===== src/rtl/cam_ctrl.sv =====
// cam_ctrl: command front-end for an external CAM with a local valid bitmap.
// Ports: clk/rst; cmd_* request (valid/ready), rsp_* response (valid/ready);
//   cam_write_* write port and cam_write_busy; cam_compare_data/cam_match*
//   compare port; used_count occupancy; stat_hits/stat_misses statistics.
// Macro CAM_CTRL_STATS_EN enables the saturating hit/miss counters.
module cam_ctrl #(
    parameter int DATA_WIDTH  = 64,
    parameter int ADDR_WIDTH  = 5,
    parameter int CMP_LATENCY = 1
) (
    input  logic                  clk,
    input  logic                  rst,
    input  logic                  cmd_valid,
    output logic                  cmd_ready,
    input  logic [1:0]            cmd_op,
    input  logic [DATA_WIDTH-1:0] cmd_data,
    input  logic [ADDR_WIDTH-1:0] cmd_addr,
    output logic                  rsp_valid,
    input  logic                  rsp_ready,
    output logic                  rsp_hit,
    output logic                  rsp_full,
    output logic [ADDR_WIDTH-1:0] rsp_addr,
    output logic [ADDR_WIDTH-1:0] cam_write_addr,
    output logic [DATA_WIDTH-1:0] cam_write_data,
    output logic                  cam_write_delete,
    output logic                  cam_write_enable,
    input  logic                  cam_write_busy,
    output logic [DATA_WIDTH-1:0] cam_compare_data,
    input  logic                  cam_match,
    input  logic [ADDR_WIDTH-1:0] cam_match_addr,
    output logic [ADDR_WIDTH:0]   used_count,
    output logic [15:0]           stat_hits,
    output logic [15:0]           stat_misses
);

    localparam int DEPTH = 1 << ADDR_WIDTH;
    localparam logic [1:0] OP_INSERT = 2'd1;
    localparam logic [1:0] OP_DELETE = 2'd2;
    localparam logic [ADDR_WIDTH:0] ONE = 1;

    typedef enum logic [2:0] {
        IDLE, COMPARE, DECIDE, WRITE, WAIT_BUSY, RESP
    } state_t;

    state_t                state;
    logic [1:0]            op_q;
    logic [DATA_WIDTH-1:0] key_q;
    logic [ADDR_WIDTH-1:0] addr_q;
    logic [2:0]            cnt;
    logic [DEPTH-1:0]      valid_map;
    logic                  free_found;
    logic [ADDR_WIDTH-1:0] free_idx;

    // Lowest-index clear bit: scan downwards so the last hit wins.
    always_comb begin
        free_found = 1'b0;
        free_idx   = '0;
        for (int i = DEPTH - 1; i >= 0; i--) begin
            if (!valid_map[i]) begin
                free_found = 1'b1;
                free_idx   = ADDR_WIDTH'(i);
            end
        end
    end

    always_ff @(posedge clk) begin
        if (rst) begin
            state            <= IDLE;
            op_q             <= '0;
            key_q            <= '0;
            addr_q           <= '0;
            cnt              <= '0;
            valid_map        <= '0;
            used_count       <= '0;
            cmd_ready        <= 1'b1;
            rsp_valid        <= 1'b0;
            rsp_hit          <= 1'b0;
            rsp_full         <= 1'b0;
            rsp_addr         <= '0;
            cam_write_addr   <= '0;
            cam_write_data   <= '0;
            cam_write_delete <= 1'b0;
            cam_write_enable <= 1'b0;
            cam_compare_data <= '0;
        end else begin
            unique case (state)
                IDLE: begin
                    if (cmd_valid) begin
                        op_q             <= cmd_op;
                        key_q            <= cmd_data;
                        addr_q           <= cmd_addr;
                        cam_compare_data <= cmd_data;
                        cmd_ready        <= 1'b0;
                        rsp_hit          <= 1'b0;
                        rsp_full         <= 1'b0;
                        rsp_addr         <= '0;
                        cnt              <= 3'(CMP_LATENCY - 1);
                        state <= (cmd_op == OP_DELETE) ? DECIDE : COMPARE;
                    end
                end
                COMPARE: begin
                    if (cnt == '0) state <= DECIDE;
                    else           cnt   <= cnt - 3'd1;
                end
                DECIDE: begin
                    cam_compare_data <= '0;
                    if (op_q == OP_DELETE) begin
                        rsp_addr <= addr_q;
                        if (valid_map[addr_q]) begin
                            rsp_hit          <= 1'b1;
                            cam_write_addr   <= addr_q;
                            cam_write_data   <= key_q;
                            cam_write_delete <= 1'b1;
                            state            <= WRITE;
                        end else begin
                            rsp_valid <= 1'b1;
                            state     <= RESP;
                        end
                    end else if (cam_match) begin
                        rsp_hit   <= 1'b1;
                        rsp_addr  <= cam_match_addr;
                        rsp_valid <= 1'b1;
                        state     <= RESP;
                    end else if (op_q != OP_INSERT) begin
                        rsp_valid <= 1'b1;
                        state     <= RESP;
                    end else if (!free_found) begin
                        rsp_full  <= 1'b1;
                        rsp_valid <= 1'b1;
                        state     <= RESP;
                    end else begin
                        rsp_addr         <= free_idx;
                        cam_write_addr   <= free_idx;
                        cam_write_data   <= key_q;
                        cam_write_delete <= 1'b0;
                        state            <= WRITE;
                    end
                end
                WRITE: begin
                    if (!cam_write_busy) begin
                        cam_write_enable <= 1'b1;
                        valid_map[cam_write_addr] <= !cam_write_delete;
                        used_count <= cam_write_delete ? used_count - ONE
                                                       : used_count + ONE;
                        state <= WAIT_BUSY;
                    end
                end
                WAIT_BUSY: begin
                    cam_write_enable <= 1'b0;
                    if (!cam_write_busy) begin
                        rsp_valid <= 1'b1;
                        state     <= RESP;
                    end
                end
                RESP: begin
                    if (rsp_ready) begin
                        rsp_valid <= 1'b0;
                        cmd_ready <= 1'b1;
                        state     <= IDLE;
                    end
                end
                default: state <= IDLE;
            endcase
        end
    end

`ifdef CAM_CTRL_STATS_EN
    logic [15:0] hits_q;
    logic [15:0] misses_q;

    always_ff @(posedge clk) begin
        if (rst) begin
            hits_q   <= '0;
            misses_q <= '0;
        end else if (state == DECIDE && op_q != OP_DELETE) begin
            if (cam_match) begin
                if (hits_q != 16'hFFFF) hits_q <= hits_q + 16'd1;
            end else begin
                if (misses_q != 16'hFFFF) misses_q <= misses_q + 16'd1;
            end
        end
    end

    assign stat_hits   = hits_q;
    assign stat_misses = misses_q;
`else
    assign stat_hits   = '0;
    assign stat_misses = '0;
`endif

endmodule


===== config.mk =====
export PLATFORM = ihp-sg13g2
export DESIGN_NAME = cam_ctrl
export DESIGN_NICKNAME = d
export VERILOG_FILES = /design/src/rtl/cam_ctrl.sv
export SDC_FILE = /design/constraint.sdc
export NUM_CORES = 1
export LEC_CHECK = 0
export BUFFER_PORTS_ARGS = -buffer_cell sg13g2_buf_2
export CORE_ASPECT_RATIO = 1.75
export CORE_MARGIN = 20
export CORE_UTILIZATION = 30
export CTS_BUF_LIST = sg13g2_buf_4 sg13g2_buf_8
export DETAILED_ROUTE_END_ITERATION = 10
export HOLD_SLACK_MARGIN = 0.08
export PLACE_DENSITY = 0.5
export SLEW_MARGIN = 40
export SYNTH_ARGS = -nofsm -noshare
export SYNTH_HDL_FRONTEND = slang
export SYNTH_SLANG_ARGS = --single-unit
export TNS_END_PERCENT = 50

===== constraint.sdc =====
create_clock -name clk -period 1.49 [get_ports clk]
set_input_delay 0.0745 -clock clk [delete_from_list [all_inputs] [get_ports clk]]
set_output_delay 0.0745 -clock clk [all_outputs]
set_load 0.005 [all_outputs]

**Yosys cells after proc, flatten, opt, wreduce, memory -nomap -nowiden**

Cells that the tools add are included.

- Output and inout port bits: 182
- Bits in registers: 259

- Equality and inequality tests: 27
- Bitwise logic cells: 1
- Muxes and demuxes: 125
- $lt $le $gt $ge: 3
- Add/sub/neg operators: 3
- Reductions and logical operators: 22

Operators with widths:

| operator | number |
|---|---|
| $mux 64 | 6 |
| $mux 5 | 40 |
| $pmux 64 s2 | 1 |
| $mux 1 | 53 |
| $mux 3 | 12 |
| $bwmux 32 | 1 |
| $ne 2x2->1 const B | 11 |
| $pmux 3 s6 | 1 |
| $reduce_and 5->1 | 3 |
| $lt 5x6->1 const B | 2 |
| $pmux 5 s2 | 1 |
| $reduce_bool 2->1 | 5 |
| $ne 3x3->1 const B | 3 |
| $ne 4x4->1 const B | 2 |
| $pmux 1 s2 | 4 |
| $reduce_and 2->1 | 4 |
| $reduce_and 4->1 | 2 |
| $add 6x1->6 const B | 1 |
| $eq 3x2->1 const B | 2 |
| $eq 3x3->1 const B | 2 |
| $logic_not 3->1 | 2 |
| $mux 6 | 1 |
| $ne 2x1->1 const B | 3 |
| $pmux 3 s2 | 1 |
| other kinds (16) | 18 |

**Logic depth before layout (Yosys ltp)**

Gate-level depths: netlist (run 1).

- Word-level depth: 37
- Gate-level depth with buffers: 12
- Mapped depth without buffers: 7

**Least setup slack after synthesis (run 1)**

No wires, ideal clock.

- Kind: register -> register
- Start: register addr_q[2]
- End: register cam_write_data[54]
- Data arrival time: 1.328 ns
- Buffers on the path: 5
- Clock period less this slack: 1.453 ns
- Path slack: 0.037 ns
- Data required time: 1.365 ns
- Cell stages (with the launch flop): 13
- Cells stage by stage: dfrbpq_1 buf_8 buf_16 mux2_1 nor2_1 nor4_1 mux4_1 a21o_1 buf_8 buf_16 buf_16 nand2_2 a21oi_2

- Longest elaborated chain between the ends: 4

Ends and longest elaborated chain:

| element | RTL line | RTL |
|---|---|---|
| start, declared | 48 | `logic [ADDR_WIDTH-1:0] addr_q;` |
| start signal, assigned | 91 | `addr_q <= cmd_addr;` |
| $bmux 1 s5 | 109 | `if (valid_map[addr_q]) begin` |
| $mux 1 (not written as such) | 109 |  |
| $ne 2x1->1 (no source line) | -- |  |
| $reduce_and 5->1 (no source line) | -- |  |
| end signal, assigned | 112 | `cam_write_data <= key_q;` |
| end signal, assigned | 134 | `cam_write_data <= key_q;` |
| end, declared | 24 | `output logic [DATA_WIDTH-1:0] cam_write_data,` |

Every way passes these cells. The select of a mux whose other input is x is not followed.
A chain may end at the register's enable or synchronous reset.

**Worst setup path in the final report (run 1)**

- Start: register addr_q[2]
- End: register cam_write_data[6]

Same word-level chain as after synthesis.

==> run_summary.xml, run 1 <==
<?xml version="1.0" encoding="UTF-8"?>
<metrics>
  <group name="timing">
    <metric name="drv_fanout" unit="">0</metric>
    <metric name="timing.final.setup_violations" unit="">70</metric>
    <metric name="tightestPinTransition" unit="ps">288</metric>
    <metric name="hold_viol_final" unit="">0</metric>
    <metric name="timing.max_slew.rel_slack" unit="%">88.5</metric>
    <metric name="grt_setup_unrepaired" unit="">yes</metric>
    <metric name="holdWs" unit="ps">103</metric>
    <metric name="timing.final.crit_share" unit="%">107</metric>
    <metric name="totalNegativeSetupSlack" unit="ps">-5350</metric>
    <metric name="timing.final.crit_period" unit="ps">1600</metric>
    <metric name="drv_slew" unit="">0</metric>
    <metric name="fmaxAchievable" unit="GHz">0.627</metric>
    <metric name="timing.final.ws_setup" unit="ps">-106</metric>
    <metric name="final.setup_skew" unit="ps">12.5</metric>
  </group>
  <group name="worst_setup_path">
    <metric name="critical_path.reg2reg.startpoint" unit="">addr_q[2]$_SDFFE_PP0P_</metric>
    <metric name="r2r.worst_path.cells" unit="">11</metric>
    <metric name="crit_path_cell_trace" unit="">buf_8 &gt; mux2_1 &gt; nor2_1 &gt; nor4_2 &gt; mux4_1 &gt; a21o_1 &gt; buf_8 &gt; buf_16 &gt; buf_2 &gt; nand2_1 &gt; a21oi_1</metric>
    <metric name="cp_top_family" unit="">buffers and inverters</metric>
    <metric name="crit_required" unit="ps">1660</metric>
    <metric name="r2r_slack" unit="ps">-110</metric>
    <metric name="worst_setup_sp_type" unit="">register</metric>
    <metric name="crit_path_category" unit="">register to register</metric>
    <metric name="count_of_buffering_cells_on_the_critical_path_with_inverters_included" unit="">4</metric>
    <metric name="crit_slowest_cell" unit="">mux4_1</metric>
    <metric name="end_kind" unit="">register</metric>
    <metric name="worst-path-max-fanout" unit="">8</metric>
    <metric name="timing.critical_path.slowest_cell_delay" unit="ps">230</metric>
    <metric name="worst_r2r_endpoint" unit="">cam_write_data[6]$_SDFFE_PP0P_</metric>
    <metric name="cp_data_arrival_time" unit="ps">1770</metric>
    <metric name="critical_path.most_common_cell" unit="">buf_8</metric>
  </group>
  <group name="finish">
    <metric name="fin_util" unit="%">42.3</metric>
    <metric name="diodes" unit="">0</metric>
    <metric name="register_area" unit="sq um">12700</metric>
    <metric name="layout-area-overhead-vs-synth" unit="%">38.3</metric>
    <metric name="fraction_of_layout_cells_with_a_size_suffix_above_1" unit="%">24.0</metric>
    <metric name="footprint_of_the_multi_input_gates" unit="sq um">8310</metric>
    <metric name="nFillCells" unit="">4604</metric>
    <metric name="fin_nets" unit="">2162</metric>
  </group>
  <group name="detailed_routing">
    <metric name="drt_iter0_drc" unit="">430</metric>
    <metric name="post_drt_wl_per_cell" unit="microns">27.3</metric>
    <metric name="number_of_vias_after_detailed_routing" unit="">10800</metric>
    <metric name="antenna_violating_nets_post_route" unit="">0</metric>
    <metric name="vias_per_cell" unit="">5.19</metric>
    <metric name="drt-pass1-iter-count" unit="">4</metric>
    <metric name="wirelength" unit="microns">57000</metric>
    <metric name="drc" unit="">0</metric>
  </group>
  <group name="run_status">
    <metric name="violations" unit="">setup timing</metric>
    <metric name="outcome" unit="">complete, but fails checks</metric>
  </group>
  <group name="min_path">
    <metric name="timing.hold.worst_path_depth" unit="">4</metric>
    <metric name="worst_hold_path_type" unit="">input port to register</metric>
    <metric name="worst_hold_path.endpoint" unit="">rsp_valid$_SDFFE_PP0P_</metric>
    <metric name="min-delay-start" unit="">rsp_ready</metric>
  </group>
  <group name="floorplanning">
    <metric name="fp.dieW" unit="microns">247</metric>
    <metric name="initial_utilization" unit="%">30.6</metric>
    <metric name="pin_count" unit="">264</metric>
    <metric name="core.rowCount" unit="">94</metric>
    <metric name="std_cell_core_area" unit="sq um">73300</metric>
    <metric name="floorplan.die_area" unit="sq um">99100</metric>
    <metric name="floorplan.tapcells" unit="">0</metric>
    <metric name="floorplan.die.height" unit="microns">402</metric>
  </group>
  <group name="placement">
    <metric name="place_hpwl" unit="microns">45800</metric>
    <metric name="placement.io_buffers" unit="">231</metric>
    <metric name="place_congestion" unit="">0.571</metric>
  </group>
  <group name="yosys">
    <metric name="yosys_warnings" unit="">1</metric>
    <metric name="synthesis.instances" unit="">1346</metric>
    <metric name="synth_area_per_cell" unit="sq um">16.7</metric>
    <metric name="post_synth_num_cell_types" unit="">38</metric>
    <metric name="syn_area" unit="sq um">22400</metric>
    <metric name="synth.yosys.seq_area_share" unit="%">56.6</metric>
    <metric name="yosys_register_bits" unit="">259</metric>
    <metric name="yosys_most_used_dff" unit="">dfrbpq_1</metric>
  </group>
  <group name="cts">
    <metric name="insertion_delay" unit="ps">310</metric>
    <metric name="cts_tree" unit="">built</metric>
    <metric name="clk_pin_slew_worst_paths" unit="ps">30</metric>
    <metric name="cts_buffers" unit="">42</metric>
    <metric name="clock_sinks" unit="">259</metric>
    <metric name="clk_path_buf_depth" unit="">3</metric>
    <metric name="h-tree-depth" unit="">3</metric>
    <metric name="clk_root_buf" unit="">buf_8</metric>
  </group>
  <group name="power">
    <metric name="peakVddDrop" unit="V">0.00993</metric>
    <metric name="powerDensity" unit="nW/um^2">604</metric>
    <metric name="total_power" unit="uW">18700</metric>
    <metric name="p_leak" unit="uW">2.81</metric>
  </group>
  <group name="run">
    <metric name="cap_viol_max_count" unit="">0</metric>
  </group>
  <group name="grt">
    <metric name="grt_antenna_before_repair" unit="">0</metric>
    <metric name="globalRouteTotalUtil" unit="%">7.54</metric>
    <metric name="grt_pass1_wl" unit="microns">84600</metric>
    <metric name="gr-total-overflow" unit="">0</metric>
    <metric name="grt_max_degree" unit="">9</metric>
    <metric name="grt_pass1_vias" unit="">11600</metric>
  </group>
</metrics>
==> through the flow <==
stage,setup WS (ps),std cells,area (sq um)
after floorplan,36.9,1635,24500
after global placement,-186,1942,27500
after detailed placement,-172,1942,27500
after CTS,-99.3,2083,30600
after global routing,-201,2086,31000
final,-106,2086,31000
==> layout make-up <==
cell class,instances,share of cell area [%]
clock inverter,1,0.0351
timing repair buffer,549,20.1
inverter,87,1.53
clock buffer,49,3.73
multi-input combinational,850,26.8
sequential,259,41.0
tie,291,6.81
==> worst reg2reg max path, delay by kind of cell, from the launching register on <==
kind            cells  stage delay [ps]
flops               1              210
buf+inv             4              400
compound gates      2              230
simple gates        3              250
mux                 2              370
==> kinds of logic after synthesis <==
logic type                synth area share [%]
and+or+nand+nor                           18.4
DFF                                       56.6
xor gates and xnor gates                 0.453
other                                   0.0647
muxes                                     2.68
buffers and inverters                     8.52
AOI/OAI and AO/OA                         13.3
==> worst max path at each step <==
stage          cells after the start              startpoint                              end
2_1_floorplan                     12  addr_q[2]$_SDFFE_PP0P_  cam_write_data[54]$_SDFFE_PP0P_
3_3_place_gp                      11  addr_q[2]$_SDFFE_PP0P_   cam_write_data[1]$_SDFFE_PP0P_
3_5_place_dp                      11  addr_q[2]$_SDFFE_PP0P_   cam_write_data[9]$_SDFFE_PP0P_
4_1_cts                           11  addr_q[2]$_SDFFE_PP0P_  cam_write_data[42]$_SDFFE_PP0P_
5_1_grt                           11  addr_q[2]$_SDFFE_PP0P_  cam_write_data[61]$_SDFFE_PP0P_
6_report                          11  addr_q[2]$_SDFFE_PP0P_   cam_write_data[6]$_SDFFE_PP0P_
==> registers in the layout, summed over array words and instances, names as in the netlist, 2 cells and up <==
register          cells
cam_write_data       64
valid_map            32
cnt                   3
rsp_addr              5
state                 3
used_count            6
op_q                  2
cam_compare_data     64
addr_q                5
cam_write_addr        5
key_q                64
==> cell usage after synthesis (2+ instances only) <==
cell type,number,share of area (%)
a21oi_2,6,0.39
a21oi_1,177,7.2
buf_8,11,1.2
nand2_1,302,9.8
inv_1,87,2.1
o21ai_1,49,2.0
and2_1,9,0.36
nand4_1,17,0.83
nor2_1,58,1.9
nor3_2,4,0.29
a22oi_1,67,3.2
xnor2_1,6,0.39
nor2b_1,6,0.24
buf_2,14,0.57
nor2_2,4,0.19
dfrbpq_1,259,57
a221oi_1,5,0.32
mux2_1,31,2.5
nand2_2,7,0.34
buf_1,114,3.7
buf_4,6,0.39
or3_1,21,1.2
or2_1,3,0.12
nand2b_1,25,1.0
buf_16,3,0.61
nand3_1,18,0.73
and3_1,2,0.11
nor3_1,15,0.61
a21o_1,4,0.23
nor4_1,7,0.34
nor4_2,2,0.19
==> metal layers <==
metal	vias to the layer above	track usage [%]	routed length, microns	share of wire [%]
Metal1	5837	-	-	-
Metal2	4834	19.2	31000	54
Metal3	150	11.5	24600	43
Metal4	2	0.343	1440	2.5
Metal5	-	0	4	0.0070
==> layout by cell type, fill, tap and decap left out, types with 2 or more instances in the layout <==
master	netlist	layout
a21o_1	4	4
a21oi_1	177	149
a21oi_2	6	34
a221oi_1	5	5
a22oi_1	67	67
and2_1	9	8
and3_1	2	2
buf_1	114	169
buf_16	3	15
buf_2	14	257
buf_8	11	81
dfrbpq_1	259	242
dfrbpq_2	0	17
dlygate4sd3_1	0	75
inv_1	87	87
mux2_1	31	31
nand2_1	302	251
nand2_2	7	58
nand2b_1	25	21
nand2b_2	0	4
nand3_1	18	18
nand4_1	17	17
nor2_1	58	47
nor2_2	4	15
nor2b_1	6	6
nor3_1	15	11
nor3_2	4	8
nor4_2	2	8
o21ai_1	49	49
or2_1	3	3
or3_1	21	21
tiehi	1	259
tielo	1	32
xnor2_1	6	6
==> timing repair <==
action | 4_1_cts | 5_1_grt
hold buffers | 75 | 0
pin swaps | 27 | 24
hold endpoints to repair | 140 | 0
setup endpoints to repair | 72 | 108
resized for setup | 87 | 72
setup buffers | 16 | 6
==> power by group <==
part / switching [uW] / total (uW) / internal (uW)
combinational: 1820 / 3400 / 1580
clock: 1880 / 4310 / 2430
sequential: 370 / 11000 / 10700
Note: power is estimated with default switching activity, not from simulation.
==> run 2, diff against run 1 <==
- CELL_PAD_IN_SITES_DETAIL_PLACEMENT: default -> 1
- CELL_PAD_IN_SITES_GLOBAL_PLACEMENT: default -> 2
- CORE_ASPECT_RATIO: 1.75 -> 0.9
- PLACE_DENSITY: 0.5 -> 0.71
==> run 2 against run 1 <==
Compared with the run above: the run still ends with setup timing unresolved; setup slack worse by 2.4 ps; critical path depth is 1 higher; sequential share of layout area is 0.23 points lower; global-route usage is 0.13 points higher; cell count is 0.29% lower; total power is 0.13% lower; utilization is 0.41 points higher; critical path type unchanged; highest routed layer unchanged.
==> run_summary.xml, run 2 (synthesis gave the netlist of run 1 again) <==
<?xml version="1.0" encoding="UTF-8"?>
<metrics>
  <group name="detailed_routing">
    <metric name="drt-pass1-iter-count" unit="">4</metric>
    <metric name="wirelength" unit="microns">58900</metric>
    <metric name="number_of_vias_after_detailed_routing" unit="">10700</metric>
    <metric name="post_drt_wl_per_cell" unit="microns">28.3</metric>
    <metric name="antenna_violating_nets_post_route" unit="">0</metric>
    <metric name="drt_iter0_drc" unit="">346</metric>
    <metric name="vias_per_cell" unit="">5.15</metric>
    <metric name="drc" unit="">0</metric>
  </group>
  <group name="min_path">
    <metric name="worst_hold_path_type" unit="">input port to register</metric>
    <metric name="min-delay-start" unit="">rst</metric>
    <metric name="timing.hold.worst_path_depth" unit="">3</metric>
    <metric name="worst_hold_path.endpoint" unit="">cam_write_data[33]$_SDFFE_PP0P_</metric>
  </group>
  <group name="placement">
    <metric name="dpl_cells" unit="">1940</metric>
    <metric name="place_congestion" unit="">0.538</metric>
    <metric name="post_dp_cell_area" unit="sq um">27400</metric>
    <metric name="place_hpwl" unit="microns">47000</metric>
    <metric name="placement.io_buffers" unit="">231</metric>
  </group>
  <group name="floorplanning">
    <metric name="pin_count" unit="">264</metric>
    <metric name="floorplan.die_area" unit="sq um">98300</metric>
    <metric name="core.rowCount" unit="">67</metric>
    <metric name="initial_utilization" unit="%">30.8</metric>
    <metric name="std_cell_core_area" unit="sq um">72900</metric>
    <metric name="floorplan.tapcells" unit="">0</metric>
    <metric name="floorplan.die.height" unit="microns">299</metric>
    <metric name="fp.dieW" unit="microns">328</metric>
  </group>
  <group name="power">
    <metric name="netSwitchingFraction" unit="%">22.0</metric>
    <metric name="cell_internal_pwr" unit="uW">14600</metric>
    <metric name="share_clk_of_total_power" unit="%">23.0</metric>
    <metric name="p_leak" unit="uW">2.62</metric>
    <metric name="peakVddDrop" unit="V">0.0155</metric>
    <metric name="power.share.combinational" unit="%">18.1</metric>
    <metric name="power_dissipated_by_switching_net_loads" unit="uW">4110</metric>
    <metric name="powerDensity" unit="nW/um^2">601</metric>
    <metric name="power.share.sequential" unit="%">58.9</metric>
  </group>
  <group name="run_status">
    <metric name="violations" unit="">setup timing</metric>
    <metric name="outcome" unit="">complete, but fails checks</metric>
  </group>
  <group name="timing">
    <metric name="timing.max_slew.rel_slack" unit="%">88.0</metric>
    <metric name="tightestPinTransition" unit="ps">300</metric>
    <metric name="timing.final.crit_period" unit="ps">1600</metric>
    <metric name="fmaxAchievable" unit="GHz">0.626</metric>
    <metric name="timing.final.setup_violations" unit="">72</metric>
    <metric name="timing.final.crit_share" unit="%">107</metric>
    <metric name="grt_setup_unrepaired" unit="">yes</metric>
    <metric name="hold_viol_final" unit="">0</metric>
    <metric name="drv_slew" unit="">0</metric>
    <metric name="timing.final.ws_setup" unit="ps">-108</metric>
    <metric name="final.setup_skew" unit="ps">19.4</metric>
    <metric name="drv_fanout" unit="">0</metric>
    <metric name="totalNegativeSetupSlack" unit="ps">-5690</metric>
  </group>
  <group name="finish">
    <metric name="fin_nets" unit="">2155</metric>
    <metric name="finish.instance_area" unit="sq um">31100</metric>
    <metric name="largestRegisters" unit="">cam_compare_data: 64 flops, cam_write_data: 64 flops, key_q: 64 flops</metric>
    <metric name="layout-area-overhead-vs-synth" unit="%">38.8</metric>
    <metric name="mostFrequentLayoutCell" unit="">buf_2</metric>
    <metric name="mostFrequentLayoutCells" unit="">buf_2 (267), tiehi (259), dfrbpq_1 (253), nand2_1 (240), buf_1 (150)</metric>
    <metric name="fraction_of_layout_cells_with_a_size_suffix_above_1" unit="%">24.9</metric>
    <metric name="diodes" unit="">0</metric>
    <metric name="layout.cells.non_filler" unit="">2080</metric>
  </group>
  <group name="grt">
    <metric name="grt_pass1_wl" unit="microns">87600</metric>
    <metric name="gr-total-overflow" unit="">0</metric>
    <metric name="grt_antenna_before_repair" unit="">0</metric>
    <metric name="grt_max_degree" unit="">9</metric>
    <metric name="grt_pass1_vias" unit="">12100</metric>
    <metric name="globalRouteTotalUtil" unit="%">7.67</metric>
  </group>
  <group name="cts">
    <metric name="cts_buffers" unit="">42</metric>
    <metric name="clk_pin_slew_worst_paths" unit="ps">40</metric>
    <metric name="h-tree-depth" unit="">3</metric>
    <metric name="cts_tree" unit="">built</metric>
    <metric name="clk_root_buf" unit="">buf_8</metric>
    <metric name="insertion_delay" unit="ps">300</metric>
    <metric name="clk_path_buf_depth" unit="">3</metric>
    <metric name="clock_sinks" unit="">259</metric>
  </group>
  <group name="worst_setup_path">
    <metric name="crit_path_category" unit="">register to register</metric>
    <metric name="cp_data_arrival_time" unit="ps">1760</metric>
    <metric name="worst_r2r_endpoint" unit="">cam_write_data[55]$_SDFFE_PP0P_</metric>
    <metric name="r2r.worst_path.cells" unit="">12</metric>
    <metric name="end_kind" unit="">register</metric>
    <metric name="worst_setup_sp_type" unit="">register</metric>
    <metric name="critical_path.reg2reg.startpoint" unit="">addr_q[2]$_SDFFE_PP0P_</metric>
    <metric name="r2r_slack" unit="ps">-110</metric>
    <metric name="crit_required" unit="ps">1660</metric>
    <metric name="worst-path-max-fanout" unit="">7</metric>
  </group>
  <group name="run">
    <metric name="cap_viol_max_count" unit="">0</metric>
  </group>
</metrics>
-- run 2: cell types whose count changed in the layout (fill, tap and decap cells not counted), sizes merged --
cell and change:
dlygate4sd3 +2, buf -9, inv +1
-- run 2: worst max path at each step --
stage               slack [ps]  depth (start not counted)              startpoint                               to
global route              -200                         10  addr_q[2]$_SDFFE_PP0P_  cam_write_data[38]$_SDFFE_PP0P_
detailed placement        -250                         10  addr_q[2]$_SDFFE_PP0P_  cam_write_data[40]$_SDFFE_PP0P_
finish                    -110                         12  addr_q[2]$_SDFFE_PP0P_  cam_write_data[55]$_SDFFE_PP0P_
CTS                       -140                         11  addr_q[2]$_SDFFE_PP0P_  cam_write_data[53]$_SDFFE_PP0P_
global placement          -200                         10  addr_q[2]$_SDFFE_PP0P_  cam_write_data[40]$_SDFFE_PP0P_
floorplan                   40                         12  addr_q[2]$_SDFFE_PP0P_  cam_write_data[54]$_SDFFE_PP0P_
-- run 2: layer usage --
metal	global-route usage, %	wire length (microns)
Metal5	0	4
Metal4	0.0609	426
Metal3	12.6	26200
Metal2	18.6	32300
-- run 2: what timing repair did --
action	CTS	global route
setup buffers	5	7
hold buffers	77	0
endpoints found under the hold margin	143	0
pin swaps	14	29
endpoints found under the setup margin	75	167
gates resized for setup	93	92
gates cloned	0	0
-- run 2: layout make-up --
class	instances	area (sq um)
clock buffer	49	1160
fill	5057	41800
inverter	87	474
sequential	259	12700
multi-input combinational	850	8390
timing repair buffer	542	6300
clock inverter	2	16.3
tie	291	2110
-- run 2: metrics by stage --
step           utilization [%]  setup WS [ps]  total power (uW)  hold WS [ps]
2_1_floorplan                -           36.9             12700           180
3_3_place_gp              37.5           -200             14200           258
4_1_cts                   41.8           -139             18800          95.4
5_1_grt                   42.7           -201             19600           112
3_5_place_dp              37.5           -251             14200           255
6_report                  42.7           -108             18700           131
-- run 2: critical path: stages, from the launching register on --
cell and delay (ps):
dfrbpq_2 220, buf_8 100, mux2_1 160, nor3_2 80, nor4_2 60, mux4_1 220
buf_2 100, a21oi_2 90, buf_2 120, buf_16 90, buf_8 80, nand2_1 70
a21oi_2 60
-- run 2: power by group through the flow --
stage	Sequential, uW	Combinational (uW)	Clock (uW)
2_1_floorplan	11000	1700	0
3_3_place_gp	11100	3060	0
3_5_place_dp	11100	3100	0
4_1_cts	11000	3330	4430
5_1_grt	11100	3810	4690
6_report	11000	3390	4310
==> run 3, diff against run 2 <==
- ABC_AREA: default -> 1
- CORE_MARGIN: 20 -> default
- PLACE_DENSITY: 0.71 -> 0.7
==> run 3 against run 2 <==
Compared with the run above: the run still ends with setup timing unresolved; non-clock buffer count grew 41; clock-buffer cell count unchanged; sequential power increased by 12%; synthesized cell count shrank 5.1%; critical endpoint is now rsp_addr[0]$_SDFFE_PP0P_; clock power about the same; critical path type unchanged; sequential cell count is the same; critical path depth is 23 higher; design area is 1.7% lower; routed wire length down 5.3%; register-to-register slack worse by 120 ps; first-iteration DRC count increased by 13%.
==> run_summary.xml, run 3 <==
<?xml version="1.0" encoding="UTF-8"?>
<metrics>
  <group name="floorplanning">
    <metric name="floorplan.tapcells" unit="">0</metric>
    <metric name="floorplan.die.height" unit="microns">294</metric>
    <metric name="std_cell_core_area" unit="sq um">73900</metric>
    <metric name="core.rowCount" unit="">68</metric>
    <metric name="pin_count" unit="">264</metric>
    <metric name="fp.dieW" unit="microns">323</metric>
    <metric name="initial_utilization" unit="%">30.3</metric>
    <metric name="floorplan.die_area" unit="sq um">95000</metric>
  </group>
  <group name="finish">
    <metric name="fin_nets" unit="">2163</metric>
    <metric name="diodes" unit="">0</metric>
    <metric name="layout-area-overhead-vs-synth" unit="%">36.7</metric>
    <metric name="nFillCells" unit="">5177</metric>
    <metric name="largestRegisters" unit="">cam_compare_data: 64 flops, cam_write_data: 64 flops, key_q: 64 flops</metric>
    <metric name="mostFrequentLayoutCells" unit="">tiehi (259), buf_2 (258), dfrbpq_1 (247), o21ai_1 (215), buf_1 (187)</metric>
    <metric name="mostFrequentLayoutCell" unit="">tiehi</metric>
    <metric name="fin_util" unit="%">41.4</metric>
    <metric name="fraction_of_layout_cells_with_a_size_suffix_above_1" unit="%">25.1</metric>
  </group>
  <group name="timing">
    <metric name="timing.final.ws_setup" unit="ps">-230</metric>
    <metric name="hold_viol_final" unit="">0</metric>
    <metric name="timing.final.crit_share" unit="%">115</metric>
    <metric name="grt_setup_unrepaired" unit="">yes</metric>
    <metric name="drv_fanout" unit="">0</metric>
    <metric name="fmaxAchievable" unit="GHz">0.581</metric>
    <metric name="timing.final.setup_violations" unit="">75</metric>
    <metric name="timing.final.crit_period" unit="ps">1720</metric>
    <metric name="tightestPinTransition" unit="ps">296</metric>
    <metric name="timing.max_slew.rel_slack" unit="%">88.2</metric>
    <metric name="final.setup_skew" unit="ps">21.1</metric>
    <metric name="drv_slew" unit="">0</metric>
  </group>
  <group name="run">
    <metric name="cap_viol_max_count" unit="">0</metric>
  </group>
  <group name="placement">
    <metric name="placement.io_buffers" unit="">231</metric>
    <metric name="place_hpwl" unit="microns">44200</metric>
    <metric name="placement.setup.worst_slack" unit="ps">-302</metric>
    <metric name="place_congestion" unit="">0.554</metric>
  </group>
  <group name="cts">
    <metric name="clk_root_buf" unit="">buf_8</metric>
    <metric name="cts_tree" unit="">built</metric>
    <metric name="clk_path_buf_depth" unit="">3</metric>
    <metric name="insertion_delay" unit="ps">300</metric>
    <metric name="clock_sinks" unit="">259</metric>
    <metric name="clk_pin_slew_worst_paths" unit="ps">30</metric>
    <metric name="h-tree-depth" unit="">3</metric>
    <metric name="cts_buffers" unit="">42</metric>
  </group>
  <group name="yosys">
    <metric name="synth.yosys.seq_area_share" unit="%">56.7</metric>
    <metric name="post_synth_num_cell_types" unit="">33</metric>
    <metric name="yosys_warnings" unit="">1</metric>
    <metric name="synth_area_per_cell" unit="sq um">17.5</metric>
    <metric name="synthDominantAreaCellType" unit="">dfrbpq_1</metric>
    <metric name="ys_top_cells_by_count" unit="">dfrbpq_1 (259), o21ai_1 (215), nand3_1 (153)</metric>
    <metric name="synthesis.instances" unit="">1278</metric>
    <metric name="syn_area" unit="sq um">22400</metric>
    <metric name="cell_with_the_most_instances_after_synthesis" unit="">dfrbpq_1</metric>
    <metric name="yosys_most_used_dff" unit="">dfrbpq_1</metric>
    <metric name="yosys.area.top_type_share" unit="%">56.7</metric>
    <metric name="yosys_register_bits" unit="">259</metric>
    <metric name="synth_area_leaders" unit="">dfrbpq_1 (57%), o21ai_1 (8.7%), nand3_1 (6.2%)</metric>
  </group>
  <group name="detailed_routing">
    <metric name="dr_wl_metal4" unit="microns">325</metric>
    <metric name="vias_per_cell" unit="">5.06</metric>
    <metric name="drt-pass1-iter-count" unit="">4</metric>
    <metric name="number_of_vias_after_detailed_routing" unit="">10600</metric>
    <metric name="drt_iter0_drc" unit="">391</metric>
    <metric name="antenna_violating_nets_post_route" unit="">0</metric>
    <metric name="wirelength" unit="microns">55800</metric>
    <metric name="post_drt_wl_per_cell" unit="microns">26.7</metric>
    <metric name="wl_metal2" unit="microns">29900</metric>
    <metric name="drc" unit="">0</metric>
    <metric name="metal3WireLength" unit="microns">25600</metric>
  </group>
  <group name="worst_setup_path">
    <metric name="end_kind" unit="">register</metric>
    <metric name="worst_setup_sp_type" unit="">register</metric>
    <metric name="timing.critical_path.slowest_cell_delay" unit="ps">200</metric>
    <metric name="crit_slowest_cell" unit="">dfrbpq_2</metric>
    <metric name="critical_path.most_common_cell" unit="">nand2_2</metric>
    <metric name="worst-path-max-fanout" unit="">3</metric>
    <metric name="cp_data_arrival_time" unit="ps">1900</metric>
    <metric name="r2r.worst_path.cells" unit="">35</metric>
    <metric name="crit_required" unit="ps">1670</metric>
    <metric name="crit_path_category" unit="">register to register</metric>
  </group>
  <group name="grt">
    <metric name="globalRouteTotalUtil" unit="%">7.54</metric>
    <metric name="grt_pass1_wl" unit="microns">84000</metric>
    <metric name="gr-total-overflow" unit="">0</metric>
    <metric name="grt_antenna_before_repair" unit="">0</metric>
    <metric name="grt_pass1_vias" unit="">11900</metric>
    <metric name="grt_max_degree" unit="">9</metric>
  </group>
  <group name="run_status">
    <metric name="violations" unit="">setup timing</metric>
    <metric name="outcome" unit="">complete, but fails checks</metric>
  </group>
  <group name="power">
    <metric name="p_leak" unit="uW">2.72</metric>
    <metric name="total_power" unit="uW">22900</metric>
    <metric name="peakVddDrop" unit="V">0.0101</metric>
    <metric name="powerDensity" unit="nW/um^2">749</metric>
  </group>
  <group name="min_path">
    <metric name="worst_hold_path_type" unit="">input port to register</metric>
    <metric name="timing.hold.worst_path_depth" unit="">5</metric>
  </group>
</metrics>
[run 3: area by class of cell]
cell class | count | area, sq um | share of cell area, %
Clock inverter | 5 | 27.2 | 0.0889
Clock buffer | 49 | 1160 | 3.78
Tie cell | 291 | 2110 | 6.90
Multi-Input combinational cell | 779 | 7410 | 24.2
Inverter | 125 | 740 | 2.42
Timing Repair Buffer | 583 | 6440 | 21.1
Sequential cell | 259 | 12700 | 41.5
[run 3: kinds of logic (layout without fill, tap and decap cells)]
group                     Yosys count  after routing  synth area share (%)
DFF                               259            259                  56.7
buffers and inverters             238            762                  10.6
other                               2            291                0.0648
AOI/OAI and AO/OA                 379            379                  17.2
and+or+nand+nor                   393            393                  14.9
xor gates and xnor gates            7              7                 0.454
[run 3: critical path: cells and delay by family (launching register included)]
| family | cells | cell delay [ps] |
|---|---|---|
| DFF | 1 | 200 |
| and+or+nand+nor | 33 | 1260 |
| AOI/OAI and AO/OA | 1 | 50 |
| buffers and inverters | 1 | 30 |
[run 3: repair_timing]
action,in CTS,in global routing
endpoints found under the setup margin,163,227
setup buffers,17,17
hold buffers,77,0
resized for setup,34,33
pin swaps,17,19
hold endpoints to repair,142,0
[run 3: power by group]
group	switching, uW	internal, uW
registers	539	11700
clock network	1870	2430
logic	3540	2810
[run 3: metal layers]
metal / vias to the layer above / share of wire (%) / GRT usage [%]
Metal1: 5816 / - / -
Metal2: 4724 / 54 / 17.7
Metal4: 0 / 0.58 / 0
Metal3: 39 / 46 / 12.8
Metal5: - / 0 / 0
[run 3: worst paths after layout]
check,start,end,slack [ps]
setup / recovery,valid_map[31]$_SDFFE_PP0P_,rsp_addr[0]$_SDFFE_PP0P_,-230
hold / removal,cam_match_addr[4],rsp_addr[4]$_SDFFE_PP0P_,120
setup reg to reg,valid_map[31]$_SDFFE_PP0P_,rsp_addr[0]$_SDFFE_PP0P_,-230
hold reg to reg,rsp_full$_SDFFE_PP0P_,rsp_full$_SDFFE_PP0P_,290
[run 3: through the flow]
stage | hold WS [ps] | TNS [ps] | instance area [sq um] | std cells
after floorplan | 185 | -2050 | 24500 | 1567
after global placement | 232 | -16650 | 27600 | 1937
after detailed placement | 243 | -21120 | 27600 | 1937
after CTS | 86.8 | -15830 | 30400 | 2085
after global routing | 104 | -29910 | 30600 | 2091
final | 119 | -12590 | 30600 | 2091
